[src/rtl/mem_pkg.sv]
// Shared types and constants for the CPU/video memory arbiter.
// Holds the FSM encoding, the grant owner and the timeout error word.
package mem_pkg;

    typedef enum logic [1:0] {
        ST_IDLE = 2'd0,
        ST_CPU  = 2'd1,
        ST_VID  = 2'd2
    } state_t;

    typedef enum logic {
        OWN_CPU = 1'b0,
        OWN_VID = 1'b1
    } owner_t;

    localparam logic [31:0] ERR_WORD = 32'hFFFF_FFFF;
    localparam int          CNT_W    = 8;

endpackage

[src/rtl/mem_timeout.sv]
// Memory-ack watchdog: cleared while the port is idle, counts busy cycles
// without an ack, and flags the last cycle an access is allowed to take.
module mem_timeout #(
    parameter int TMO = 16
) (
    input  logic clk,
    input  logic rst,
    input  logic clr,
    input  logic en,
    output logic term
);
    import mem_pkg::*;

    localparam logic [CNT_W-1:0] LAST = CNT_W'(TMO - 1);

    logic [CNT_W-1:0] cnt;

    always_ff @(posedge clk) begin
        if (!rst || clr)
            cnt <= '0;
        else if (en && !term)
            cnt <= cnt + 1'b1;
    end

    assign term = (cnt == LAST);

endmodule

[src/rtl/mem_arbiter.sv]
// Two-requester (CPU, video refresh) arbiter for a single memory port.
// One access at a time, alternating priority on conflict, ack timeout with sticky err.
module mem_arbiter #(
    parameter int AW  = 24,
    parameter int TMO = 16
) (
    input  logic          clk,
    input  logic          rst,
    input  logic          cpu_req,
    input  logic          cpu_we,
    input  logic          cpu_ben,
    input  logic [AW-1:0] cpu_adr,
    input  logic [31:0]   cpu_wdata,
    output logic [31:0]   cpu_rdata,
    output logic          cpu_ack,
    output logic          cpu_stall,
    input  logic          vid_req,
    input  logic [AW-1:0] vid_adr,
    output logic [31:0]   vid_rdata,
    output logic          vid_ack,
    output logic          mem_req,
    output logic          mem_we,
    output logic          mem_ben,
    output logic [AW-1:0] mem_adr,
    output logic [31:0]   mem_wdata,
    input  logic [31:0]   mem_rdata,
    input  logic          mem_ack,
    output logic          err
);
    import mem_pkg::*;

    localparam logic [AW-1:0] WORD_MASK = ~AW'(3);

    state_t        state, state_nx;
    owner_t        last_gnt;
    logic [AW-1:0] adr_q;
    logic          we_q, ben_q;
    logic [31:0]   wdata_q;
    logic [31:0]   cpu_rdata_q, vid_rdata_q, rdata_w;
    logic          busy, done, tmo_hit, grant_cpu, grant_vid;

    mem_timeout #(.TMO(TMO)) u_tmo (
        .clk  (clk),
        .rst  (rst),
        .clr  (!busy),
        .en   (busy && !mem_ack),
        .term (tmo_hit)
    );

    always_ff @(posedge clk) begin
        if (!rst)
            state <= ST_IDLE;
        else
            state <= state_nx;
    end

    // On a conflict the side that did not win last time is granted.
    always_comb begin
        state_nx  = state;
        grant_cpu = 1'b0;
        grant_vid = 1'b0;
        done      = 1'b0;
        case (state)
            ST_IDLE: begin
                if (cpu_req && (!vid_req || last_gnt == OWN_VID)) begin
                    grant_cpu = 1'b1;
                    state_nx  = ST_CPU;
                end else if (vid_req) begin
                    grant_vid = 1'b1;
                    state_nx  = ST_VID;
                end
            end
            ST_CPU, ST_VID: begin
                done = mem_ack || tmo_hit;
                if (done)
                    state_nx = ST_IDLE;
            end
            default: state_nx = ST_IDLE;
        endcase
    end

    assign busy      = (state != ST_IDLE);
    assign mem_req   = busy;
    assign mem_we    = busy && we_q;
    assign mem_ben   = busy && ben_q;
    assign mem_adr   = adr_q;
    assign mem_wdata = wdata_q;

    // A real ack wins over a coincident timeout; reset suppresses any completion.
    assign rdata_w   = mem_ack ? mem_rdata : ERR_WORD;
    assign cpu_ack   = rst && done && (state == ST_CPU);
    assign vid_ack   = rst && done && (state == ST_VID);
    assign cpu_rdata = cpu_ack ? rdata_w : cpu_rdata_q;
    assign vid_rdata = vid_ack ? rdata_w : vid_rdata_q;
    assign cpu_stall = cpu_req && !cpu_ack;

    always_ff @(posedge clk) begin
        if (!rst) begin
            last_gnt    <= OWN_CPU;
            err         <= 1'b0;
            cpu_rdata_q <= '0;
            vid_rdata_q <= '0;
            adr_q       <= '0;
            we_q        <= 1'b0;
            ben_q       <= 1'b0;
            wdata_q     <= '0;
        end else begin
            if (grant_cpu) begin
                adr_q   <= cpu_adr;
                we_q    <= cpu_we;
                ben_q   <= cpu_ben;
                wdata_q <= cpu_wdata;
            end else if (grant_vid) begin
                adr_q   <= vid_adr & WORD_MASK;
                we_q    <= 1'b0;
                ben_q   <= 1'b0;
                wdata_q <= '0;
            end
            if (done) begin
                last_gnt <= (state == ST_VID) ? OWN_VID : OWN_CPU;
                if (!mem_ack)
                    err <= 1'b1;
            end
            if (cpu_ack)
                cpu_rdata_q <= rdata_w;
            if (vid_ack)
                vid_rdata_q <= rdata_w;
        end
    end

endmodule

[config.mk]
export PLATFORM = ihp-sg13g2
export DESIGN_NAME = mem_arbiter
export DESIGN_NICKNAME = d
export VERILOG_FILES = /design/src/rtl/mem_pkg.sv /design/src/rtl/mem_timeout.sv /design/src/rtl/mem_arbiter.sv
export SDC_FILE = /design/constraint.sdc
export NUM_CORES = 1
export LEC_CHECK = 0
export BUFFER_PORTS_ARGS = -buffer_cell sg13g2_buf_4
export CORE_ASPECT_RATIO = 1.25
export CORE_MARGIN = 25
export CORE_UTILIZATION = 40
export DETAILED_ROUTE_END_ITERATION = 16
export GPL_ROUTABILITY_DRIVEN = 0
export GPL_TIMING_DRIVEN = 0
export PLACE_DENSITY = 0.69
export SLEW_MARGIN = 20
export SYNTH_ARGS = -nofsm -noshare
export SYNTH_HDL_FRONTEND = slang
export SYNTH_SLANG_ARGS = --single-unit
[constraint.sdc]
create_clock -name clk -period 1.7 [get_ports clk]
set_clock_uncertainty 0.2 [all_clocks]
set_input_delay 0.34 -clock clk [delete_from_list [all_inputs] [get_ports clk]]
set_output_delay 0.34 -clock clk [all_outputs]
set_load 0.01 [all_outputs]
== Word level (Yosys, flattened, before mapping) ==
Cells that the tools add are included.
Word-level totals
  register bits: 134
  output and inout bits: 127
Cells by class
  reductions and logical operators: 24
  eq/ne operators: 5
  add/sub/neg operators: 1
  bitwise gates (word level): 1
  multiplexer cells: 21
Operators by type and width (count)
  $mux 32: 5
  $mux 24: 2
  $mux 1: 10
  $logic_and 1x1->1: 9
  $add 8x1->8 const B: 1
  $eq 8x4->1 const B: 1
  $logic_not 1->1: 6
  $mux 2: 3
  $pmux 2 s2: 1
  $reduce_and 2->1: 2
  $reduce_bool 2->1: 2
  $logic_or 1x1->1: 3
  $ne 3x3->1 const B: 1
  $eq 2x1->1 const B: 1
  $eq 2x2->1 const B: 1
  $logic_not 2->1: 1
  $ne 2x2->1 const B: 1
  $reduce_or 2->1: 1
  $not 1->1: 1

== Longest topological paths before layout ==
  word-level depth: 7
  depth in mapped cells: 7
  gate-level depth less buffers: 5

== Cells and area by module ==
Synthesis repeated with hierarchy kept, for this count alone.
Second synthesis, totals
  cells, all modules: 575
  area, all modules: 11688.8 um^2
Modules (own cells, without submodules)
  mem_arbiter: area an instance 10905.0 um^2, instances 1, cells each 527
  mem_timeout: area an instance 783.8 um^2, instances 1, cells each 48

== Worst setup path before layout ==
No wires, ideal clock.
  kind: reg-to-output
  start point: reg u_tmo.cnt[4]
  end point: out cpu_rdata[10]
  required time: 1.160 ns
  setup slack: 0.201 ns
  stages on the path, launching flop included: 8
  arrival time: 0.959 ns
  path buffers: 2
  path through: dfrbpq_1 nor4_2 a21oi_2 nor2b_2 nand2_1 buf_4 buf_8 a21oi_1
Between the ends
  cells in the longest elaborated chain, start to end: 6
Ends and longest elaborated chain
  start: declaration: RTL line mem_timeout.sv:16  | logic [CNT_W-1:0] cnt;
  start signal: assignment: RTL line mem_timeout.sv:22  | cnt <= cnt + 1'b1;
  $eq 8x4->1: RTL line mem_timeout.sv:25  | assign term = (cnt == LAST);
  $logic_or 1x1->1: RTL line mem_arbiter.sv:74  | done = mem_ack || tmo_hit;
  $mux 1: RTL line mem_arbiter.sv:63  | case (state)
  $logic_and 1x1->1 (2 in a row): RTL line mem_arbiter.sv:91  | assign cpu_ack = rst && done && (state == ST_CPU);
  $mux 32
  end: declaration: RTL line mem_arbiter.sv:14  | output logic [31:0] cpu_rdata,
No other way between the ends.

== Worst setup path after layout ==
  start point: reg u_tmo.cnt[6]
  end point: out vid_rdata[9]
Between the ends
  cells in the longest elaborated chain, start to end: 6
Ends and longest elaborated chain
  $eq 8x4->1: RTL line mem_timeout.sv:25
  $logic_or 1x1->1: RTL line mem_arbiter.sv:74
  $mux 1: RTL line mem_arbiter.sv:63
  $logic_and 1x1->1 (2 in a row): RTL line mem_arbiter.sv:92  | assign vid_ack = rst && done && (state == ST_VID);
  $mux 32
  end: declaration: RTL line mem_arbiter.sv:19  | output logic [31:0] vid_rdata,
No other way between the ends.

==> results.yml <==
detailed_routing:
  ant_nets: 0
  post_drt_via_cell_ratio: 5.46
  routed_wl_mm: 39.4
  wire_per_inst_um: 29.7
  via_count: 7222
  drt_drc: 0
  detailedRoute.firstPassIterationCount: 5
  drt_iter0_markers: 480
die:
  num_rows: 51
  chipHeight_um: 244
  initial_core_util_pct: 40.4
  fp.dieArea_mm2: 0.0502
  fp.dieW_um: 205
  floorplan.tapcells: 0
  placeableCoreArea_mm2: 0.0299
  top_level_port_count: 246
timing:
  max_freq_ghz: 0.493
  final_critical_path_setup_slack_ns: -0.329
  final-setup-viol-count: 67
  post-route-min-period_ns: 2.03
  maxSlewHeadroom_pct: 88.6
  finalCritPeriodShare_pct: 119
  tightest_slew_ns: 0.287
  rsz0062_at_grt: "yes"
  timing.final.max_slew_violations: 0
  fin_setup_tns_ns: -18.34
  pins_over_their_fanout_limit: 1
  hold_viol_final: 0
global_route:
  antenna_violations_before_repair: 0
  grt_pass1_vias: 7420
  metal3_track_usage_gr_pct: 14.8
  grt_util_all_layers_pct: 10.1
  grt_max_degree: 17
  wire_length_of_the_first_global_routing_pass_mm: 56.4
  global_routing_metal4_resource_utilization_pct: 0.160
  grt_busiest_layer: "Metal2"
  grt_use_metal2_pct: 26.9
  congestion_overflow_gr: 0
power:
  worst_ir_drop_vdd_v: 0.00892
  power_uw: 10000
  power.static_leakage_uw: 0.771
  power-per-cell-area_mw_per_mm2: 468
synth:
  postSynthCellCount: 747
  synth-warning-count: 1
  distinct_cell_type_count_after_synthesis: 30
  seq_area_frac_synth_pct: 54.3
  cell_types_with_the_largest_area_share_after_synthesis: "sg13g2_dfrbpq_1 54%, sg13g2_a21oi_1 9.8%, sg13g2_a22oi_1 5.2%"
  synth_top_cell_by_area: "sg13g2_dfrbpq_1"
  ys_seq_elements: 134
  ys_dominant_reg_cell: "sg13g2_dfrbpq_1"
  syn_avg_cell_area_um2: 16.2
  synth_top_area_share_pct: 54.3
  netlist_area_mm2: 0.0121
placed_design:
  hpwlAfterDp_mm: 28.0
  placedCellCount: 1176
  place.port_buffers: 241
  detailedPlace.worstSlack_ns: -0.307
clock_network:
  clk_pin_slew_ns: 0.03
  clock_sinks: 134
  cts_tree: "done"
  cts_buffers: 49
  root_buffer: "sg13g2_buf_8"
  h_tree_depth_reported_by_cts: 5
  cts.path.max_buffers: 3
  clock_latency_of_the_later_clocked_register_in_the_worst_skew_pair_ns: 0.37
worst_setup_path:
  cp.required_ns: 1.16
  path_cells: "nor4_2, a21oi_2, nor2b_2, nand2_2, buf_8, buf_16, buf_16, a21oi_2, buf_8"
  worst-path-max-fanout: 8
  worst-r2r-cell-count: 9
  cp_num_cells: 9
  critical_path_buf_inv_count: 4
  critPathCaptureType: "output port"
  classification_of_the_worst_setup_path: "reg -> out"
  path_delay_family: "buffers and inverters"
  critical_path.startpoint_type: "flip-flop"
  crit_path_top_delay_cell: "sg13g2_dfrbpq_2"
  critPathMaxStageDelay_ns: 0.18
  timing.critical_path.arrival_ns: 1.49
layout:
  num_antenna_cells: 0
  drive_above_1_share_pct: 33.6
  final-seq-area_mm2: 0.00658
  fillers: 1312
  fin_cells: 1323
  multi_input_comb_area_mm2: 0.00484
  area_growth_pct: 76.9
  final_nets: 1438
outcome:
  run_status: "complete, but fails checks"
  failing_checks: "fanout limit, setup timing"
run:
  timing.max_cap.violations: 0
min_path:
  worst_hold_path.num_cells: 4
  worst_hold_path_type: "in -> reg"
## kinds of logic (layout without fill, tap and decap cells)
group           count (synthesis)  count (layout)  share of synthesized area, %
flops                         134             134                          54.3
other cells                     1             134                        0.0600
simple gates                  195             195                          13.9
xor+xnor                        6               6                         0.721
buf+inv                       133             576                          8.59
compound gates                278             278                          22.5
## layout by cell type (no fill, tap or decap), drive strengths merged, types with 2 or more instances in the layout
cell / n
a21o: 22
a21oi: 133
a22oi: 58
and2: 3
and3: 2
buf: 433
dfrbpq: 134
dlygate4sd3: 68
inv: 75
nand2: 9
nand2b: 4
nand3: 6
nor2: 72
nor2b: 69
nor3: 2
nor4: 3
o21ai: 65
or2: 23
tiehi: 134
xnor2: 3
xor2: 3
## final timing paths
path | start | endpoint | slack (ns)
setup / recovery | u_tmo.cnt[6] | vid_rdata[9] | -0.33
hold / removal | cpu_adr[16] | mem_adr[16] | 0.06
setup reg to reg | u_tmo.cnt[6] | cpu_rdata_q[7] | 0.10
hold reg to reg | u_tmo.cnt[1] | u_tmo.cnt[1] | 0.10
## state kept, by name, summed over array words and instances (netlist names)
register and flops:
cpu_rdata_q 32, mem_wdata 32, vid_rdata_q 32, mem_adr 24, u_tmo.cnt 8, state 2
ben_q 1, err 1, last_gnt 1, we_q 1
## power breakdown
group / internal, µW / switching, µW
combinational: 813 / 632
sequential: 4510 / 55.3
clock: 2800 / 1200
## worst register-to-register path: cells and delay by family (launching register included)
kind / cells / stage delay (ns)
flops: 1 / 0.18
simple gates: 2 / 0.28
compound gates: 2 / 0.24
buf+inv: 5 / 0.56
## cells in the mapped netlist, types with 3 or more instances
library cell / count
sg13g2_nor2_1: 71
sg13g2_nand3_1: 6
sg13g2_buf_8: 7
sg13g2_buf_1: 32
sg13g2_or2_1: 23
sg13g2_and2_1: 3
sg13g2_xor2_1: 3
sg13g2_o21ai_1: 65
sg13g2_nor2b_1: 65
sg13g2_xnor2_1: 3
sg13g2_a21oi_1: 131
sg13g2_a22oi_1: 58
sg13g2_buf_4: 7
sg13g2_dfrbpq_1: 134
sg13g2_a21o_1: 22
sg13g2_nand2_1: 8
sg13g2_nand2b_1: 4
sg13g2_buf_2: 18
sg13g2_inv_1: 69
sg13g2_nor2b_2: 4
## metal layers
metal	vias up	wire length, µm
Metal1	3641	-
Metal2	3370	21800
Metal3	208	16000
Metal4	3	1580
Metal5	-	16
## stage by stage
| step | cell area [µm²] | util (%) | hold WS (ns) |
|---|---|---|---|
| 3_3_place_gp | 16600 | 55.4 | 0.0794 |
| 4_1_cts | 21100 | 70.7 | 0.0315 |
| 6_report | 21400 | 71.5 | 0.0574 |
| 2_1_floorplan | 13100 | - | 0.0691 |
| 5_1_grt | 21400 | 71.5 | 0.0272 |
| 3_5_place_dp | 17000 | 56.7 | 0.0845 |
## layout make-up
class | instances | area share (%)
Sequential cell | 134 | 30.8
Tie cell | 134 | 4.55
Multi-Input combinational cell | 479 | 22.6
Buffer | 63 | 3.63
Inverter | 69 | 1.84
Timing Repair Buffer | 389 | 29.4
Clock buffer | 49 | 7.03
Clock inverter | 6 | 0.153
## repair_timing
item,CTS,global route
setup buffers,26,9
cloned,0,0
pin swaps,66,7
hold buffers,68,0
endpoints found under the hold margin,95,0
endpoints found under the setup margin,90,95
resized for setup,192,29
Note: power is estimated with default switching activity, not from simulation.
